$ cat config.mk
export PLATFORM = asap7
export DESIGN_NAME = stack_op_sequencer
export DESIGN_NICKNAME = d
export VERILOG_FILES = /design/src/rtl/stack_op_sequencer.sv
export SDC_FILE = /design/constraint.sdc
export NUM_CORES = 1
export LEC_CHECK = 0
export BUFFER_PORTS_ARGS = -buffer_cell BUFx3_ASAP7_75t_R
export CAP_MARGIN = 20
export CORE_UTILIZATION = 58
export CORNER = BC
export DETAILED_ROUTE_END_ITERATION = 12
export PLACE_DENSITY = 0.79
export SKIP_CTS_REPAIR_TIMING = 1
export SLEW_MARGIN = 20
export SYNTH_ARGS = -nofsm -noshare
export SYNTH_HDL_FRONTEND = slang
export SYNTH_SLANG_ARGS = --single-unit
$ cat constraint.sdc
# times in ps, capacitances in fF
create_clock -name clk -period 310 [get_ports clk]
set_input_delay 31 -clock clk [delete_from_list [all_inputs] [get_ports clk]]
set_output_delay 31 -clock clk [all_outputs]
set_load 2 [all_outputs]
$ cat src/rtl/stack_op_sequencer.sv
// rtl/stack_op_sequencer.sv - command sequencer driving a push/pop stack (PUSHI/POP/ALU/NOT/DUP)
module stack_op_sequencer (
    input  logic       clk,
    input  logic       rst,
    input  logic       cmd_valid,
    output logic       cmd_ready,
    input  logic [2:0] cmd_op,
    input  logic [7:0] cmd_imm,
    output logic       res_valid,
    output logic [7:0] res_data,
    output logic       err,
    output logic       busy,
    output logic       stk_push,
    output logic       stk_pop,
    output logic [7:0] stk_din,
    input  logic [7:0] stk_dout,
    input  logic [7:0] stk_tos
);

    localparam logic [2:0] OP_PUSHI = 3'b000;
    localparam logic [2:0] OP_POP   = 3'b001;
    localparam logic [2:0] OP_ADD   = 3'b010;
    localparam logic [2:0] OP_SUB   = 3'b011;
    localparam logic [2:0] OP_AND   = 3'b100;
    localparam logic [2:0] OP_OR    = 3'b101;
    localparam logic [2:0] OP_NOT   = 3'b110;
    localparam logic [2:0] OP_DUP   = 3'b111;

    typedef enum logic [2:0] {IDLE, POP_A, POP_B, PUSH_R, DONE, ERR} state_t;

    state_t     state;
    logic [2:0] op;
    logic [7:0] a;
    logic [7:0] b;
    logic [7:0] b_cur;
    logic       depth_ok;

    function automatic logic [7:0] alu(input logic [2:0] f, input logic [7:0] x_a,
                                       input logic [7:0] x_b);
        case (f)
            OP_ADD:  alu = x_b + x_a;
            OP_SUB:  alu = x_b - x_a;
            OP_AND:  alu = x_b & x_a;
            OP_OR:   alu = x_b | x_a;
            default: alu = x_a;
        endcase
    endfunction

    assign cmd_ready = (state == IDLE) && rst;

    // b is the post-pop top, visible on stk_dout while in POP_B
    assign b_cur = (state == POP_B) ? stk_dout : b;

    always_comb begin
        depth_ok = 1'b0;
        case (cmd_op)
            OP_PUSHI:       depth_ok = (stk_tos != 8'd255);
            OP_POP, OP_NOT: depth_ok = (stk_tos >= 8'd1);
            OP_DUP:         depth_ok = (stk_tos >= 8'd1) && (stk_tos <= 8'd254);
            default:        depth_ok = (stk_tos >= 8'd2);
        endcase
    end

    always_ff @(posedge clk) begin
        if (!rst) begin
            state     <= IDLE;
            op        <= 3'd0;
            a         <= 8'd0;
            b         <= 8'd0;
            res_valid <= 1'b0;
            res_data  <= 8'd0;
            err       <= 1'b0;
            busy      <= 1'b0;
            stk_push  <= 1'b0;
            stk_pop   <= 1'b0;
            stk_din   <= 8'd0;
        end else begin
            res_valid <= 1'b0;
            err       <= 1'b0;
            stk_push  <= 1'b0;
            stk_pop   <= 1'b0;
            stk_din   <= 8'd0;
            case (state)
                IDLE: begin
                    if (cmd_valid && cmd_ready) begin
                        op   <= cmd_op;
                        busy <= 1'b1;
                        if (!depth_ok) begin
                            state <= ERR;
                            err   <= 1'b1;
                        end else if (cmd_op == OP_PUSHI) begin
                            state    <= PUSH_R;
                            stk_push <= 1'b1;
                            stk_din  <= cmd_imm;
                        end else if (cmd_op == OP_DUP) begin
                            state    <= PUSH_R;
                            stk_push <= 1'b1;
                            stk_din  <= stk_dout;
                        end else begin
                            state   <= POP_A;
                            stk_pop <= 1'b1;
                        end
                    end
                end
                POP_A: begin
                    a <= stk_dout;
                    if (op == OP_POP) begin
                        state     <= DONE;
                        res_valid <= 1'b1;
                        res_data  <= stk_dout;
                    end else if (op == OP_NOT) begin
                        state    <= PUSH_R;
                        stk_push <= 1'b1;
                        stk_din  <= ~stk_dout;
                    end else begin
                        state   <= POP_B;
                        stk_pop <= 1'b1;
                    end
                end
                POP_B: begin
                    b        <= b_cur;
                    state    <= PUSH_R;
                    stk_push <= 1'b1;
                    stk_din  <= alu(op, a, b_cur);
                end
                PUSH_R: begin
                    // stk_din carries the result for the whole PUSH_R cycle
                    state     <= DONE;
                    res_valid <= 1'b1;
                    res_data  <= stk_din;
                end
                DONE, ERR: begin
                    state <= IDLE;
                    busy  <= 1'b0;
                end
                default: begin
                    state <= IDLE;
                    busy  <= 1'b0;
                end
            endcase
        end
    end

endmodule

$ cat asap7_excerpts/config.mk
# Some lines of asap7/config.mk
# The design's config.mk overrides what is set with ?=.
export DONT_USE_CELLS          = *x1p*_ASAP7* *xp*_ASAP7*
export DONT_USE_CELLS          += SDF* ICG*
export MIN_ROUTING_LAYER       ?= M2
export MIN_CLK_ROUTING_LAYER   ?= M4
export MAX_ROUTING_LAYER       ?= M7
$ cat asap7_excerpts/tech.lef
# Some lines of asap7/lef/asap7_tech_1x_201209.lef
LAYER M2
  TYPE ROUTING ;
  DIRECTION HORIZONTAL ;
  WIDTH 0.018 ;
  PITCH 0.045 0.036 ;
END M2
LAYER M3
  TYPE ROUTING ;
  DIRECTION VERTICAL ;
  PITCH 0.036 ;
  WIDTH 0.018 ;
END M3
LAYER M4
  TYPE ROUTING ;
  DIRECTION HORIZONTAL ;
  PITCH 0.048 ;
  WIDTH 0.024 ;
END M4
LAYER M5
  TYPE ROUTING ;
  DIRECTION VERTICAL ;
  PITCH 0.048 ;
  WIDTH 0.024 ;
END M5
LAYER M6
  TYPE ROUTING ;
  DIRECTION HORIZONTAL ;
  PITCH 0.064 ;
  WIDTH 0.032 ;
END M6
LAYER M7
  TYPE ROUTING ;
  DIRECTION VERTICAL ;
  PITCH 0.064 ;
  WIDTH 0.032 ;
  TYPE ROUTING ;
  DIRECTION VERTICAL ;
END M7
# Some lines of asap7/lef/asap7sc7p5t_28_R_1x_220121a.lef
SITE asap7sc7p5t
  CLASS CORE ;
  SIZE 0.054 BY 0.270 ;
END asap7sc7p5t
$ cat asap7_excerpts/setRC.tcl
# Some lines of asap7/setRC.tcl
# Resistance in kohm and capacitance in fF, per um of wire. Final timing uses extracted values instead.
set_layer_rc -layer M2 -resistance 4.62311E-02 -capacitance 1.84542E-01
set_layer_rc -layer M3 -resistance 3.63251E-02 -capacitance 1.53955E-01
set_layer_rc -layer M4 -resistance 2.03083E-02 -capacitance 1.89434E-01
set_layer_rc -layer M5 -resistance 1.93005E-02 -capacitance 1.71593E-01
set_layer_rc -layer M6 -resistance 1.18619E-02 -capacitance 1.76146E-01
set_layer_rc -layer M7 -resistance 1.25311E-02 -capacitance 1.47030E-01
set_wire_rc -signal -resistance 3.23151E-02 -capacitance 1.73323E-01
set_wire_rc -clock -resistance 5.13971E-02 -capacitance 1.44549E-01
$ cat asap7_excerpts/cells.lib
/* An excerpt, not the whole library; the values are those that the flow read. Cells: for some kinds
   of gate, the type with the most total area after synthesis of the first run. It also covers part
   of the worst setup path after layout of the first run. Delay tables are given for some arcs of
   that path, cut to the rows and columns near its slews and loads. Of an arc's conditions, only
   those that set its delay on the path are kept. Further tables are examples, with their first few
   index points only. Units and nominal conditions, the same in each file, are given once.
   Everything else is left out. */
/* asap7/lib/NLDM/asap7sc7p5t_INVBUF_RVT_FF_nldm_220122.lib.gz */
library (asap7sc7p5t_INVBUF_RVT_FF_nldm_211120) {
  delay_model : table_lookup;
  capacitive_load_unit (1,ff);
  leakage_power_unit : "1pW";
  time_unit : "1ps";
  voltage_unit : "1V";
  nom_temperature : 0;
  nom_voltage : 0.77;
  operating_conditions (PVT_0P77V_0C) {
    process : 1;
    temperature : 0;
    voltage : 0.77;
  }
  cell (INVx1_ASAP7_75t_R) {
    area : 0.04374;
    leakage_power () {
      value : 32.6162;
    }
    pin (Y) {
      direction : output;
      function : "!A";
    }
    pin (A) {
      direction : input;
      capacitance : 0.683716;
    }
  }
}
/* asap7/lib/NLDM/asap7sc7p5t_OA_RVT_FF_nldm_211120.lib.gz */
library (asap7sc7p5t_OA_RVT_FF_nldm_211120) {
  lu_table_template (delay_template_7x7_x1) {
    variable_1 : input_net_transition;
    variable_2 : total_output_net_capacitance;
  }
  cell (OA211x2_ASAP7_75t_R) {
    area : 0.11664;
    leakage_power () {
      value : 109.87;
    }
    pin (Y) {
      direction : output;
      function : "(A1 * B * C) + (A2 * B * C)";
      timing () {
        related_pin : "A1";
        timing_sense : positive_unate;
        timing_type : combinational;
        cell_fall (delay_template_7x7_x1) {
          index_1 ("5, 10");
          index_2 ("1.44, 2.88, 5.76");
          values ( \
            "22.3442, 25.1284, 29.6738", \
            "23.382, 26.1797, 30.7215" \
          );
        }
      }
    }
    pin (A1) {
      direction : input;
      capacitance : 0.541166;
    }
    pin (A2) {
      direction : input;
      capacitance : 0.570419;
    }
    pin (B) {
      direction : input;
      capacitance : 0.437017;
    }
    pin (C) {
      direction : input;
      capacitance : 0.447261;
    }
  }
}
/* asap7/lib/NLDM/asap7sc7p5t_SIMPLE_RVT_FF_nldm_211120.lib.gz */
library (asap7sc7p5t_SIMPLE_RVT_FF_nldm_250407) {
  lu_table_template (delay_template_7x7) {
    variable_1 : input_net_transition;
    variable_2 : total_output_net_capacitance;
  }
  cell (FAx1_ASAP7_75t_R) {
    area : 0.20412;
    pin (CON) {
      direction : output;
      function : "(!A * !B) + (!A * !CI) + (!B * !CI)";
      timing () {
        related_pin : "B";
        timing_sense : negative_unate;
        timing_type : combinational;
        when : "(!A * CI)";
        cell_rise (delay_template_7x7) {
          index_1 ("10, 20, 40");
          index_2 ("1.44, 2.88");
          values ( \
            "20.2073, 27.7432", \
            "23.1567, 30.7468", \
            "29.095, 36.9912" \
          );
        }
      }
    }
    pin (SN) {
      direction : output;
      function : "(A * B * !CI) + (A * !B * CI) + (!A * B * CI) + (!A * !B * !CI)";
    }
    pin (A) {
      direction : input;
      capacitance : 2.04328;
    }
    pin (B) {
      direction : input;
      capacitance : 2.24198;
    }
    pin (CI) {
      direction : input;
      capacitance : 1.65129;
    }
  }
  cell (NAND2x1_ASAP7_75t_R) {
    area : 0.08748;
    cell_leakage_power : 73.0228;
    leakage_power () {
      value : 73.0228;
    }
    pin (Y) {
      direction : output;
      function : "(!A) + (!B)";
      timing () {
        related_pin : "B";
        timing_sense : negative_unate;
        timing_type : combinational;
        cell_rise (delay_template_7x7) {
          index_1 ("5, 10, 20");
          index_2 ("0.72, 1.44");
          values ( \
            "6.22961, 8.31209", \
            "7.80387, 9.91639", \
            "10.0462, 12.84" \
          );
        }
      }
    }
    pin (A) {
      direction : input;
      capacitance : 1.07898;
    }
    pin (B) {
      direction : input;
      capacitance : 1.08055;
    }
  }
}
/* asap7/lib/NLDM/asap7sc7p5t_SEQ_RVT_FF_nldm_220123.lib */
library (asap7sc7p5t_SEQ_RVT_FF_nldm_220123) {
  lu_table_template (delay_template_7x7) {
    variable_1 : input_net_transition;
    variable_2 : total_output_net_capacitance;
  }
  power_lut_template (passive_power_template_7x1) {
    variable_1 : input_transition_time;
  }
  cell (DFFHQNx1_ASAP7_75t_R) {
    area : 0.2916;
    leakage_power () {
      value : 150.698;
    }
    pin (QN) {
      direction : output;
      function : "IQN";
      timing () {
        related_pin : "CLK";
        timing_sense : non_unate;
        timing_type : rising_edge;
        cell_rise (delay_template_7x7) {
          index_1 ("10, 20, 40");
          index_2 ("0.72, 1.44, 2.88");
          values ( \
            "35.3278, 38.6193, 44.0722", \
            "37.8917, 41.225, 46.6707", \
            "41.5975, 44.9369, 50.3807" \
          );
        }
      }
    }
    pin (CLK) {
      direction : input;
      capacitance : 0.52201;
      internal_power () {
        when : "(!D * !QN)";
        fall_power (passive_power_template_7x1) {
          index_1 ("5, 10, 20");
          values ( \
            "0.729938, 0.724046, 0.718802" \
          );
        }
      }
    }
    pin (D) {
      direction : input;
      capacitance : 0.62135;
    }
    ff (IQN,IQNN) {
      clocked_on : "CLK";
      next_state : "!D";
    }
  }
}
-- Word level (Yosys, flattened, before mapping)
Index checks and enable logic that the tools add are counted.
- register bits: 43
- bits of input ports: 30
- output and inout bits: 22
- logic and storage cells: 85
- add/sub/neg operators: 2
- order comparisons: 3
- equal/unequal tests: 15
- muxes and demuxes: 38
- bitwise gates (word level): 4
- reductions and logical operators: 12
- operators by type and width (kind ; number):
    2-to-1 mux 8 bit ; 8
    case mux 8 bit (4 select lines) ; 1
    case mux 8 bit (3 select lines) ; 1
    2-to-1 mux 1 bit ; 16
    case mux 8 bit (2 select lines) ; 1
    == test 3 bit, second input constant ; 5
    == test 3 x 2 -> 1 bit, second input constant ; 4
    case mux 3 bit (4 select lines) ; 1
    == test 3 x 1 -> 1 bit, second input constant ; 3
    2-to-1 mux 3 bit ; 3
    adder 8 bit ; 1
    bitwise AND 8 bit ; 1
    greater-or-equal comparator 8 x 1 -> 1 bit, second input constant ; 1
    greater-or-equal comparator 8 x 2 -> 1 bit, second input constant ; 1
    less-or-equal comparator 8 bit, second input constant ; 1
    inequality test 8 bit, second input constant ; 1
    NOT 8 bit ; 1
    OR 8 bit ; 1
    subtractor 8 bit ; 1
    zero test 3 bit ; 2
    case mux 1 bit (2 select lines) ; 3
    case mux 1 bit (3 select lines) ; 2
    AND reduction 2 bit ; 3
    2-to-1 mux 2 bit ; 2
    other kinds (8) ; 10

-- Depth between registers and ports, before layout
Gate-level depths: netlist of the first run.
- depth after elaboration: 6
- gate-level depth with buffers: 12
- gate-level depth less buffers: 11

-- Worst setup path after synthesis of the first run
Ideal clock, no wire load.
- kind: register to register
- start point: register op[2]
- end point: register stk_din[6]
- setup time: 15.4 ps
- data arrival time: 266.6 ps
- required time: 294.6 ps
- path slack: 28.0 ps
- cell stages (with the launch flop): 12
- path buffers: 0
- period minus slack after synthesis: 282.0 ps
- cell sequence: DFFHQNx1 > INVx1 > OA31x2 > XNOR2x2 > FAx1 > INVx1 > MAJx2 > OA211x2 > AOI221x1 > XNOR2x2 > NAND2x1 > AO32x1
- word-level cells in the longest chain between the ends: 4
- elaborated cells on any way between the ends: 10
- those cells by class: eq/ne: 6; mux: 4
- ends and longest elaborated chain (item ; line ; RTL):
    start, declared ; 32 ; logic [2:0] op;
    start signal, assigned ; 86 ; op <= cmd_op;
    == test 3 bit ; 111 ; end else if (op == OP_NOT) begin
    2-to-1 mux 8 bit ; 111 ;
    2-to-1 mux 8 bit ; 107 ; if (op == OP_POP) begin
    case mux 8 bit (3 select lines) * ; 83 ; case (state)
    end signal, assigned ; 94 ; stk_din <= cmd_imm;
    end signal, assigned ; 114 ; stk_din <= ~stk_dout;
    end signal, assigned ; 124 ; stk_din <= alu(op, a, b_cur);
    end, declared ; 15 ; output logic [7:0] stk_din,
Mark *: on every way between the ends. The rest lies on a longest branch, timed or not.
A chain may end at the register's enable or synchronous reset.

-- Worst setup path after layout of the first run
- start point: register state[2]
- end point: register stk_din[6]
- word-level cells in the longest chain between the ends: 5
- elaborated cells on any way between the ends: 13
- those cells by class: add/sub: 2; eq/ne: 2; mux: 4; bitwise: 2; reduce/logical: 3
- ends and longest elaborated chain (item ; line ; RTL):
    start, declared ; 31 ; state_t state;
    start signal, assigned ; 66 ; state <= IDLE;
    start signal, assigned ; 89 ; state <= ERR;
    start signal, assigned ; 92 ; state <= PUSH_R;
    == test 3 x 2 -> 1 bit or zero test 3 bit (tied branches) ; 52, 83, 49 ;
    2-to-1 mux 8 bit or logical AND 1 bit (tied branches) ; 52, 49 ;
    subtractor 8 bit, or another cell as far along ; 42 ; OP_SUB: alu = x_b - x_a;
    case mux 8 bit (4 select lines) or 2-to-1 mux 8 bit (tied branches) ; 40, 85 ;
    case mux 8 bit (3 select lines) * ; 83 ;
    end signal, assigned ; 94 ;
    end signal, assigned ; 98 ; stk_din <= stk_dout;
    end signal, assigned ; 114 ;
Marks and branches as above.

-- Cells and area after synthesis of the first run, for the excerpt's cell types
- cells by type (cell type ; number ; total area (um2)):
    DFFHQNx1 ; 43 ; 12.539
    OA211x2 ; 29 ; 3.383
    NAND2x1 ; 27 ; 2.362
    INVx1 ; 49 ; 2.143
    FAx1 ; 1 ; 0.204
    types not in the excerpt (34) ; 200 ; 22.964
    all cells ; 349 ; 43.594

-- Worst setup path after layout of the first run, arc by arc
Loads are pin plus wire capacitance. Wire resistance can move a delay away from a plain table lookup.
- kind: register to register
- clock arrival at the launching flip-flop: 39.1 ps
- arcs (cell type ; arc ; edges ; wire delay to the input (ps) ; input slew (ps) ; fanout ; load (fF) ; arc delay (ps)):
    DFFHQNx1 ; CLK -> QN ; rise -> rise ; 0.0 ; 28.1 ; 2 ; 2.12 ; 45.3
    INVx2 ; A -> Y ; rise -> fall ; 0.1 ; 21.6 ; 5 ; 3.63 ; 11.1
    OR4x1 ; C -> Y ; fall -> fall ; 0.3 ; 14.5 ; 2 ; 1.46 ; 29.6
    OA211x2 ; B -> Y ; fall -> fall ; 0.1 ; 14.0 ; 2 ; 3.84 ; 32.6
    FAx1 ; B -> CON ; fall -> rise ; 0.6 ; 17.9 ; 2 ; 2.47 ; 28.0
    INVx1 ; A -> Y ; rise -> fall ; 0.1 ; 45.1 ; 1 ; 0.85 ; 10.3
    MAJx2 ; A -> Y ; fall -> fall ; 0.1 ; 13.1 ; 2 ; 1.47 ; 21.2
    OA211x2 ; A1 -> Y ; fall -> fall ; 0.2 ; 8.9 ; 1 ; 1.03 ; 22.3
    AOI221x1 ; A2 -> Y ; fall -> rise ; 0.1 ; 10.0 ; 1 ; 1.15 ; 13.4
    XNOR2x2 ; A -> Y ; rise -> fall ; 0.1 ; 19.0 ; 1 ; 1.18 ; 27.5
    NAND2x1 ; B -> Y ; fall -> rise ; 0.1 ; 8.0 ; 1 ; 0.72 ; 7.2
    AO32x1 ; A1 -> Y ; rise -> rise ; 0.1 ; 11.3 ; 1 ; 0.75 ; 18.3
- data arrival time: 307.3 ps
- required time: 341.9 ps
- path slack: 34.6 ps

==> results of run 1 <==
-- registers in the layout, summed over array words and instances, names as in the netlist --
signal,count
a,8
b,8
busy,1
err,1
op,3
res_data,8
res_valid,1
state,3
stk_din,8
stk_pop,1
stk_push,1
-- layer usage --
layer | part of all wire (%) | vias to the layer above | global-route usage, %
M1 | - | 1320 | -
M2 | 38 | 1743 | 23.3
M3 | 46 | 279 | 18.8
M4 | 13 | 40 | 2.09
M5 | 3.9 | 0 | 3.19
M6 | 0 | 0 | 0
M7 | 0 | - | 0
-- cell families after synthesis --
family	after synthesis	synth area share, %
AOI/OAI and AO/OA	111	31.5
and+or+nand+nor	97	20.5
buffers and inverters	73	10.3
DFF	43	28.8
xor gates and xnor gates	17	6.32
adders and majority gates	8	2.58
-- per-stage QoR --
| step | setup WS, ps | area, sq um |
|---|---|---|
| floorplan | 28.0 | 43.6 |
| global placement | 36.3 | 48.5 |
| detailed placement | 34.8 | 48.5 |
| CTS | 36.2 | 49.3 |
| global route | 25.1 | 49.3 |
| finish | 34.6 | 49.3 |
-- layout make-up --
cell class | count | area [sq um]
sequential | 43 | 12.5
clock buffer | 7 | 0.714
inverter | 50 | 2.20
timing repair buffer | 62 | 5.42
fill | 372 | 23.1
tap | 62 | 1.81
multi-input combinational | 233 | 26.6
-- critical path, delay by kind of cell (launching register included) --
family,cells,cell delay [ps]
xor gates and xnor gates,1,28
adders and majority gates,2,49
buffers and inverters,2,21
AOI/OAI and AO/OA,4,87
DFF,1,45
and+or+nand+nor,2,37
-- path summary, 6_finish.rpt --
| kind | start | endpoint | cells past startpoint |
|---|---|---|---|
| hold / removal | stk_dout[7] | a[7]$_SDFFE_PN0P_ | 2 |
| setup reg to reg | state[2]$_SDFFE_PN0P_ | stk_din[6]$_SDFF_PN0_ | 11 |
| hold reg to reg | res_data[2]$_SDFFE_PN0P_ | res_data[2]$_SDFFE_PN0P_ | 1 |
| setup / recovery | state[2]$_SDFFE_PN0P_ | stk_din[6]$_SDFF_PN0_ | 11 |
-- cells in the final DEF, fill, tap and decap left out, types with 2 or more instances in the layout --
cell	instances
AND3x1	9
NOR2x1	14
OAI21x1	5
AOI21x1	3
OR4x1	4
AOI211x1	12
AO221x1	2
OA21x2	16
AO21x1	16
NAND2x1	27
AO22x1	13
INVx1	49
AND2x2	12
MAJx2	7
OA31x2	2
XNOR2x1	2
OR3x1	9
OA211x2	29
OR2x2	6
BUFx2	5
AO32x1	6
XNOR2x2	9
AND4x1	11
BUFx3	62
XOR2x2	6
AO222x2	4
DFFHQNx1	43
AND2x4	2
-- power by group through the flow --
stage	combinational [mW]	sequential (mW)	clock (mW)
5_1_grt	0.483	0.263	0.126
3_3_place_gp	0.462	0.270	0
2_1_floorplan	0.429	0.266	0
4_1_cts	0.466	0.262	0.120
6_report	0.468	0.262	0.118
3_5_place_dp	0.465	0.270	0
==> metrics.cfg, run 1 <==
[synthesis]
synth.cell_area_sq_um = 43.6
synth_seq_area_share_pct = 28.8
async_reset_ff_share_pct = 0
syn_area_per_cell_sq_um = 0.125
netlist_instances = 349
yosysTopAreaCell = DFFHQNx1
synth.most_common_cell = INVx1
synth.area.top_cells = DFFHQNx1, OA211x2, NAND2x1
ys.flop_type = DFFHQNx1
synth_common_cells = INVx1, DFFHQNx1, OA211x2, NAND2x1
synth.net_count = 380
ys_warn_count = 1
ys_seq_elements = 43
yosys.area.top_type_share_pct = 28.8
synth.distinct_cells = 39

[floorplanning]
rows = 31
core_sq_um = 72.3
die_area_sq_um = 114
start_util_pct = 60.3
io_pins = 52
chipHeight_um = 10.7
die_x_um = 10.7

[timing]
fin_hold_ws_ps = 11.5
setup_viol = 0
skew_ps = 3.18
fin_tns_setup_ps = 0
rsz0062_at_grt = no
post-route-period-util_pct = 88.9
max-slew-margin-rel_pct = 62.2
report.final.slew_viol_count = 0
hold_viol = 0
fin_crit_ps = 275
tightest_slew_ps = 121
clock.fmax_mhz = 3630

[power_and_ir_drop]
pwr-share-seq_pct = 30.9
switching_share_pct = 35.2
p_leak_nw = 32.4
p_int_mw = 0.550
switchingPower_mw = 0.299
vdd_drop_max_uv = 4150
pwr-share-clk_pct = 14.0
p_per_area_mw_per_mm2 = 17200
power_mw = 0.849
comb_power_share_pct = 55.2

[critical_path]
critPathMaxStageDelay_ps = 45
crit_chain = INVx2, OR4x1, OA211x2, FAx1, INVx1, MAJx2, OA211x2, AOI221x1, XNOR2x2, NAND2x1, AO32x1
arrival_ps = 307
endpoint_kind = register
cpMaxStageDelayCell = DFFHQNx1
required_ps = 342
path_max_fanout = 5
critical_path_class = register to register
cpMostUsedCell = OA211x2
startpoint_type = register
r2r_setup_slack_ps = 35

[worst_hold_path]
hold_path.class = input pin to register

[grt]
grt_use_total_pct = 9.71
grt_pass1_wl_um = 1400
grt_start_max_net_pins = 22
grt_pass1_vias = 2907
grt_overflow = 0

[cells_and_area]
area_growth_syn_to_layout_pct = 13.0
stdcell_count = 457
diodes = 0
final_nets = 426
finish.utilization_pct = 68.1
drive_above_1_share_pct = 42.0

[route]
drc = 0
m2Wirelength_um = 338
finalWirelength_um = 897
vias_per_cell = 7.40
firstDrtPassIters = 4
vias = 3382
m3_length_um = 409
postRouteAntennaNets = 0
dr_wl_m4_um = 113
drt-wirelength-per-cell_um = 1.96
drt_iter0_drc = 89

[clock_network]
cts_buffers = 5
clock_path_buffers = 2
cts.clk_slew.worst_paths_ps = 29
cts.sinks = 43
cts_tree = built
clk_latency_ps = 40
clockRootBuffer = BUFx2
h-tree-depth = 2

[placed_design]
dp.cells = 450
gp_congestion = 0.555
dp_hpwl_um = 693
port_buffers = 51

[job]
drv_cap = 0

[run_status]
status = completed

No activity file was read; power rests on OpenSTA's default activity.
==> run 2: changes to the inputs <==
Settings changed: ABC_AREA from default to 1, CORE_UTILIZATION 58 to 50, PLACE_DENSITY 0.79 to 0.69.
==> run 2 against run 1 <==
Register-to-register slack worse by 18 ps. Sequential share of layout area down 3.8 points. Power grew 17%. Via count is 14% higher. Maximum frequency fell by 6.0%. Synthesized area increased by 18%.
==> metrics.cfg, run 2 <==
[critical_path]
r2r_setup_slack_ps = 17  ; was 35 ps
worstReg2RegEnd = stk_din[6]$_SDFF_PN0_  ; unchanged
cp_top_family = simple AND/OR/NAND/NOR gates  ; was compound AO/OA/AOI/OAI gates
reg2reg_depth = 14  ; was 11
endpoint_kind = register  ; unchanged
path_max_fanout = 11  ; was 5
cp_num_buf_inv = 2  ; unchanged
arrival_ps = 323  ; was 307 ps
startpoint_type = register  ; unchanged
required_ps = 340  ; was 342 ps
crit_chain = INVx3, NOR2x2, NAND2x2, NAND2x1, AOI21x1, FAx1, INVx1, NOR2x1, OAI21x1, OAI21x1, AND2x2, NOR2x1, OAI21x1, AOI21x1  ; was INVx2, OR4x1, OA211x2, FAx1, INVx1, MAJx2, OA211x2, AOI221x1, XNOR2x2, NAND2x1, AO32x1
critical_path_class = register to register  ; unchanged
critPathMaxStageDelay_ps = 60  ; was 45 ps
cpMostUsedCell = OAI21x1  ; was OA211x2
cpMaxStageDelayCell = DFFHQNx1  ; unchanged
reg2reg_from = state[2]$_SDFFE_PN0P_  ; unchanged

[worst_hold_path]
hold_path.class = input pin to register  ; unchanged
hold_end = a[6]$_SDFFE_PN0P_  ; was a[7]$_SDFFE_PN0P_
whs_path_depth = 2  ; unchanged
min-delay-start = stk_dout[6]  ; was stk_dout[7]

[placed_design]
port_buffers = 51  ; unchanged
gp_congestion = 0.596  ; was 0.555
dp_hpwl_um = 882  ; was 693 um

[clock_network]
clock_path_buffers = 2  ; unchanged
cts_buffers = 5  ; unchanged
clockRootBuffer = BUFx2  ; unchanged
cts.clk_slew.worst_paths_ps = 33  ; was 29 ps
cts_tree = built  ; unchanged
h-tree-depth = 2  ; unchanged
cts.sinks = 43  ; unchanged
clk_latency_ps = 42  ; was 40 ps

[route]
vias = 3859  ; was 3382
vias_per_cell = 6.78  ; was 7.40
postRouteAntennaNets = 0  ; unchanged
firstDrtPassIters = 3  ; was 4
drt-wirelength-per-cell_um = 1.86  ; was 1.96 um
drt_iter0_drc = 62  ; was 89
drc = 0  ; unchanged
finalWirelength_um = 1060  ; was 897 um

[power_and_ir_drop]
pwr-share-seq_pct = 27.7  ; was 30.9%
p_per_area_mw_per_mm2 = 17100  ; was 17200 mW/mm^2
p_int_mw = 0.558  ; was 0.550 mW
pwr-share-clk_pct = 14.3  ; was 14.0%
vdd_drop_max_uv = 5680  ; was 4150 uV
comb_power_share_pct = 58.0  ; was 55.2%
switchingPower_mw = 0.432  ; was 0.299 mW
p_leak_nw = 36.9  ; was 32.4 nW
switching_share_pct = 43.7  ; was 35.2%

[cells_and_area]
layout_common_cells = INVx1, BUFx3, NAND2x1  ; was BUFx3, INVx1, DFFHQNx1
area_growth_syn_to_layout_pct = 12.7  ; was 13.0%
diodes = 0  ; unchanged
final_nets = 526  ; was 426
drive_above_1_share_pct = 31.5  ; was 42.0%
seq_area_sq_um = 12.5  ; unchanged
multi_input_area_sq_um = 34.0  ; was 26.6 sq um
layout_commonest_cell = INVx1  ; was BUFx3
nFillCells = 569  ; was 372

[timing]
fin_crit_ps = 293  ; was 275 ps
skew_ps = 4.55  ; was 3.18 ps
fin_hold_ws_ps = 2.08  ; was 11.5 ps
post-route-period-util_pct = 94.5  ; was 88.9%
tightest_slew_ps = 98.3  ; was 121 ps
clock.fmax_mhz = 3410  ; was 3630 MHz
setup_viol = 0  ; unchanged
fin_tns_setup_ps = 0  ; unchanged
report.final.slew_viol_count = 0  ; unchanged
hold_viol = 0  ; unchanged
rsz0062_at_grt = no  ; unchanged
max-slew-margin-rel_pct = 69.3  ; was 62.2%

[synthesis]
yosys.area.top_type_share_pct = 24.4  ; was 28.8%
synth_common_cells = INVx1, NAND2x1, DFFHQNx1, OA21x2, NOR2x1  ; was INVx1, DFFHQNx1, OA211x2, NAND2x1
netlist_instances = 448  ; was 349
synth.cell_area_sq_um = 51.4  ; was 43.6 sq um
async_reset_ff_share_pct = 0  ; unchanged
synth.area.top_cells = DFFHQNx1, NAND2x1, OA21x2  ; was DFFHQNx1, OA211x2, NAND2x1
ys_warn_count = 1  ; unchanged
synth.net_count = 479  ; was 380
ys.flop_type = DFFHQNx1  ; unchanged
synth.most_common_cell = INVx1  ; unchanged
syn_area_per_cell_sq_um = 0.115  ; was 0.125 sq um
ys_seq_elements = 43  ; unchanged
synth.distinct_cells = 37  ; was 39
synth_seq_area_share_pct = 24.4  ; was 28.8%
yosysTopAreaCell = DFFHQNx1  ; unchanged

[grt]
grt_start_max_net_pins = 20  ; was 22
grt_overflow = 0  ; unchanged
grt_pass1_wl_um = 1750  ; was 1400 um
m4_usage_pct = 2.20  ; was 2.09%
grt_use_m3_pct = 19.1  ; was 18.8%
grt_use_total_pct = 9.03  ; was 9.71%
grt-busiest-layer = M2  ; unchanged
grt_pass1_vias = 3743  ; was 2907
grt.m2_usage_pct = 20.7  ; was 23.3%

[floorplanning]
chipHeight_um = 12.1  ; was 10.7 um
core_sq_um = 101  ; was 72.3 sq um
die_x_um = 12.1  ; was 10.7 um
io_pins = 52  ; unchanged
start_util_pct = 50.9  ; was 60.3%
die_area_sq_um = 147  ; was 114 sq um
rows = 37  ; was 31

[run_status]
status = completed  ; unchanged

[job]
drv_cap = 0  ; unchanged

==> run 2: cell count changes after synthesis, sizes merged, moves of 7 or more <==
cell / before / now
NAND2: 27 / 58
AOI21: 3 / 30
OA21: 16 / 43
OA211: 29 / 2
NOR2: 14 / 40
OAI21: 5 / 31
INV: 50 / 72
AO21: 17 / 33
AND4: 12 / 1
AOI211: 12 / 1
XNOR2: 11 / 1
OR3: 9 / 1
MAJ: 7 / 0
NOR3: 1 / 8
==> run 2: power groups by stage <==
stage	combinational (mW)	sequential [mW]	clock, mW
2_1_floorplan	0.515	0.276	0
3_3_place_gp	0.570	0.283	0
3_5_place_dp	0.573	0.283	0
4_1_cts	0.575	0.275	0.142
5_1_grt	0.601	0.277	0.148
6_report	0.574	0.274	0.142
==> run 2: logic make-up (layout without fill, tap and decap cells) <==
kind of cell | Yosys count | in the layout | share of synthesized area, %
AOI/OAI and AO/OA | 162 | 162 | 34.5
xor gates and xnor gates | 12 | 12 | 3.78
adders and majority gates | 1 | 1 | 0.398
buffers and inverters | 89 | 136 | 9.40
DFF | 43 | 43 | 24.4
and+or+nand+nor | 141 | 141 | 27.5
==> run 2: worst max path at each step <==
| stage | startpoint | end | slack (ps) | cells past startpoint |
|---|---|---|---|---|
| 2_1_floorplan | state[2]$_SDFFE_PN0P_ | stk_din[6]$_SDFF_PN0_ | 41 | 15 |
| 3_3_place_gp | state[2]$_SDFFE_PN0P_ | stk_din[6]$_SDFF_PN0_ | 29 | 14 |
| 3_5_place_dp | state[2]$_SDFFE_PN0P_ | stk_din[6]$_SDFF_PN0_ | 25 | 14 |
| 4_1_cts | state[2]$_SDFFE_PN0P_ | stk_din[6]$_SDFF_PN0_ | 20 | 14 |
| 5_1_grt | state[2]$_SDFFE_PN0P_ | stk_din[6]$_SDFF_PN0_ | 5 | 14 |
| 6_report | state[2]$_SDFFE_PN0P_ | stk_din[6]$_SDFF_PN0_ | 17 | 14 |
==> run 2: layout make-up <==
cell class	instances	share of cell area [%]
Timing Repair Buffer	57	8.62
Clock buffer	6	1.39
Tap cell	74	3.73
Sequential cell	43	21.7
Inverter	72	5.72
Clock inverter	1	0.126
Multi-Input combinational cell	316	58.7
==> run 2: per-stage QoR <==
step / total power [mW] / util (%) / instance area, sq um / std cells / setup WS, ps
after global routing: 1.03 / 57.3 / 57.9 / 569 / 5.05
after CTS: 0.991 / 57.3 / 57.9 / 569 / 19.7
after detailed placement: 0.857 / 56.5 / 57.0 / 562 / 25.2
after global placement: 0.853 / 56.5 / 57.0 / 562 / 29.5
after floorplan: 0.791 / - / 51.4 / 448 / 40.9
final: 0.990 / 57.3 / 57.9 / 569 / 17.0
==> run 2: worst register-to-register path: cells and delay by family (launching register included) <==
| kind | cells | stage delay (ps) |
|---|---|---|
| AO/OA/AOI/OAI | 5 | 63 |
| adder cells (fa/ha/maj) | 1 | 20 |
| buffers and inverters | 2 | 34 |
| flip-flops | 1 | 60 |
| AND/OR/NAND/NOR | 6 | 104 |
==> run 2: layer usage <==
layer,routed length [um],share of wire [%]
M3,538,51
M6,0,0
M5,21,2.0
M7,0,0
M2,415,39
M4,82,7.8
==> run 3: changes to the inputs <==
Settings changed: CORE_MARGIN from default to 2, RECOVER_POWER from default to 25, REMOVE_ABC_BUFFERS from default to 1.
==> run 3 against run 2 <==
Power down 0.22%. Setup slack worse by 3.0 ps. Register-to-register slack lost 3 ps. First-iteration DRC count is 1.6% lower. Sequential power about the same. Hold slack improved by 0.39 ps. Clock power barely moved. Maximum frequency decreased by 1.0%. Clock skew grew 0.47 ps. Critical endpoint unchanged. Largest power group unchanged.
==> metrics.cfg, run 3 (synthesis gave the netlist of run 2 again) <==
[grt]
grt_start_max_net_pins = 20  ; unchanged
grt_overflow = 0  ; unchanged
grt_pass1_wl_um = 1780  ; was 1750 um
grt_use_total_pct = 6.85  ; was 9.03%
grt_pass1_vias = 3611  ; was 3743

[timing]
skew_ps = 5.02  ; was 4.55 ps
rsz0062_at_grt = no  ; unchanged
tightest_slew_ps = 101  ; was 98.3 ps
fin_tns_setup_ps = 0  ; unchanged
hold_viol = 0  ; unchanged
post-route-period-util_pct = 95.5  ; was 94.5%
clock.fmax_mhz = 3380  ; was 3410 MHz
fin_crit_ps = 296  ; was 293 ps
max-slew-margin-rel_pct = 68.5  ; was 69.3%
setup_viol = 0  ; unchanged
report.final.slew_viol_count = 0  ; unchanged

[cells_and_area]
diodes = 0  ; unchanged
layout_commonest_cell = INVx1  ; unchanged
area_growth_syn_to_layout_pct = 12.3  ; was 12.7%
nFillCells = 571  ; was 569
design_area_sq_um = 57.7  ; was 57.9 sq um
final_nets = 527  ; was 526
multi_input_area_sq_um = 34.0  ; unchanged
seq_area_sq_um = 12.5  ; unchanged
layout_common_cells = INVx1, NAND2x1, OA21x2, DFFHQNx1, BUFx3  ; was INVx1, BUFx3, NAND2x1
drive_above_1_share_pct = 31.7  ; was 31.5%
stdcell_count = 568  ; was 569

[clock_network]
h-tree-depth = 2  ; unchanged
clk_latency_ps = 42  ; about the same
cts.clk_slew.worst_paths_ps = 32  ; was 33 ps
clock_path_buffers = 2  ; unchanged
clockRootBuffer = BUFx2  ; unchanged
cts.sinks = 43  ; unchanged
cts_tree = built  ; unchanged
cts_buffers = 5  ; unchanged

[floorplanning]
io_pins = 52  ; unchanged
rows = 36  ; was 37
die_area_sq_um = 200  ; was 147 sq um
chipHeight_um = 14.1  ; was 12.1 um
die_x_um = 14.1  ; was 12.1 um
core_sq_um = 97.6  ; was 101 sq um
start_util_pct = 52.6  ; was 50.9%

[critical_path]
r2r_setup_slack_ps = 14  ; was 17 ps
reg2reg_from = state[2]$_SDFFE_PN0P_  ; unchanged
startpoint = state[2]$_SDFFE_PN0P_  ; unchanged
required_ps = 339  ; was 340 ps
startpoint_type = register  ; unchanged
endpoint_kind = register  ; unchanged
arrival_ps = 325  ; was 323 ps
worstReg2RegEnd = stk_din[6]$_SDFF_PN0_  ; unchanged
reg2reg_depth = 14  ; unchanged
path_max_fanout = 11  ; unchanged
critical_path_class = register to register  ; unchanged

[route]
vias = 3832  ; was 3859
firstDrtPassIters = 3  ; unchanged
m3_length_um = 568  ; was 538 um
dr_wl_m4_um = 93  ; was 82 um
finalWirelength_um = 1110  ; was 1060 um
vias_per_cell = 6.75  ; was 6.78
drt-wirelength-per-cell_um = 1.95  ; was 1.86 um
drt_iter0_drc = 61  ; was 62
postRouteAntennaNets = 0  ; unchanged
m2Wirelength_um = 423  ; was 415 um
drc = 0  ; unchanged

[placed_design]
dp.cells = 561  ; was 562
port_buffers = 51  ; unchanged
place_area_sq_um = 57.0  ; about the same
gp_congestion = 0.584  ; was 0.596
dp_hpwl_um = 933  ; was 882 um

[power_and_ir_drop]
p_per_area_mw_per_mm2 = 17100  ; about the same
p_leak_nw = 36.5  ; was 36.9 nW
vdd_drop_max_uv = 5410  ; was 5680 uV

[worst_hold_path]
hold_end = op[0]$_SDFFE_PN0P_  ; was a[6]$_SDFFE_PN0P_
whs_path_depth = 2  ; unchanged
min-delay-start = cmd_op[0]  ; was stk_dout[6]
hold_path.class = input pin to register  ; unchanged

[job]
drv_cap = 0  ; unchanged

[run_status]
status = completed  ; unchanged

run 3: cell types whose count changed in the layout (fill, tap and decap cells not counted):
cell | previous run | this run
BUFx3 | 57 | 43
BUFx2 | 5 | 20
run 3: power breakdown:
group	internal [mW]	switching (mW)
clock	0.0668	0.0728
sequential	0.249	0.0268
combinational	0.241	0.331
total	0.557	0.431
run 3: metrics by stage:
step                total power [mW]  hold slack, ps  util [%]  worst slack [ps]
floorplan                      0.777            31.2         -              6.91
global placement               0.855            36.0      58.4              26.1
detailed placement             0.859            36.1      58.4              22.9
global route                    1.02           0.480      59.1              3.94
finish                         0.988            2.47      59.1              14.0
CTS                            0.992            2.10      59.3              16.6
run 3: area by class of cell:
class                           count  share of cell area [%]
Inverter                           72                    5.74
Tap cell                           72                    3.64
Multi-Input combinational cell    316                    58.9
Clock buffer                        6                    1.39
Sequential cell                    43                    21.7
Clock inverter                      1                   0.126
Timing Repair Buffer               58                    8.42
run 3: how the worst max path moves through the flow:
stage	end	slack, ps	depth (start not counted)
after global placement	stk_din[6]$_SDFF_PN0_	26	14
after floorplan	stk_din[5]$_SDFF_PN0_	7	13
after detailed placement	stk_din[6]$_SDFF_PN0_	23	14
final	stk_din[6]$_SDFF_PN0_	14	14
after CTS	stk_din[6]$_SDFF_PN0_	17	14
after global routing	stk_din[6]$_SDFF_PN0_	4	14
run 3: layer usage:
| layer | part of all wire (%) | up-vias | global-route usage (%) |
|---|---|---|---|
| M1 | - | 1574 | - |
| M7 | 0 | - | 0 |
| M2 | 38 | 2058 | 14.4 |
| M4 | 8.4 | 28 | 2.40 |
| M6 | 0 | 0 | 0 |
| M3 | 51 | 172 | 15.0 |
| M5 | 1.9 | 0 | 1.13 |
run 3: critical path, cell delays in order (launching register included):
cell and delay [ps]:
DFFHQNx1 60, INVx3 15, NOR2x2 16, NAND2x2 30, NAND2x1 16, AOI21x1 19
FAx1 20, INVx1 19, NOR2x1 14, OAI21x1 16, OAI21x1 11, AND2x2 17
NOR2x1 8, OAI21x1 8, AOI21x1 9
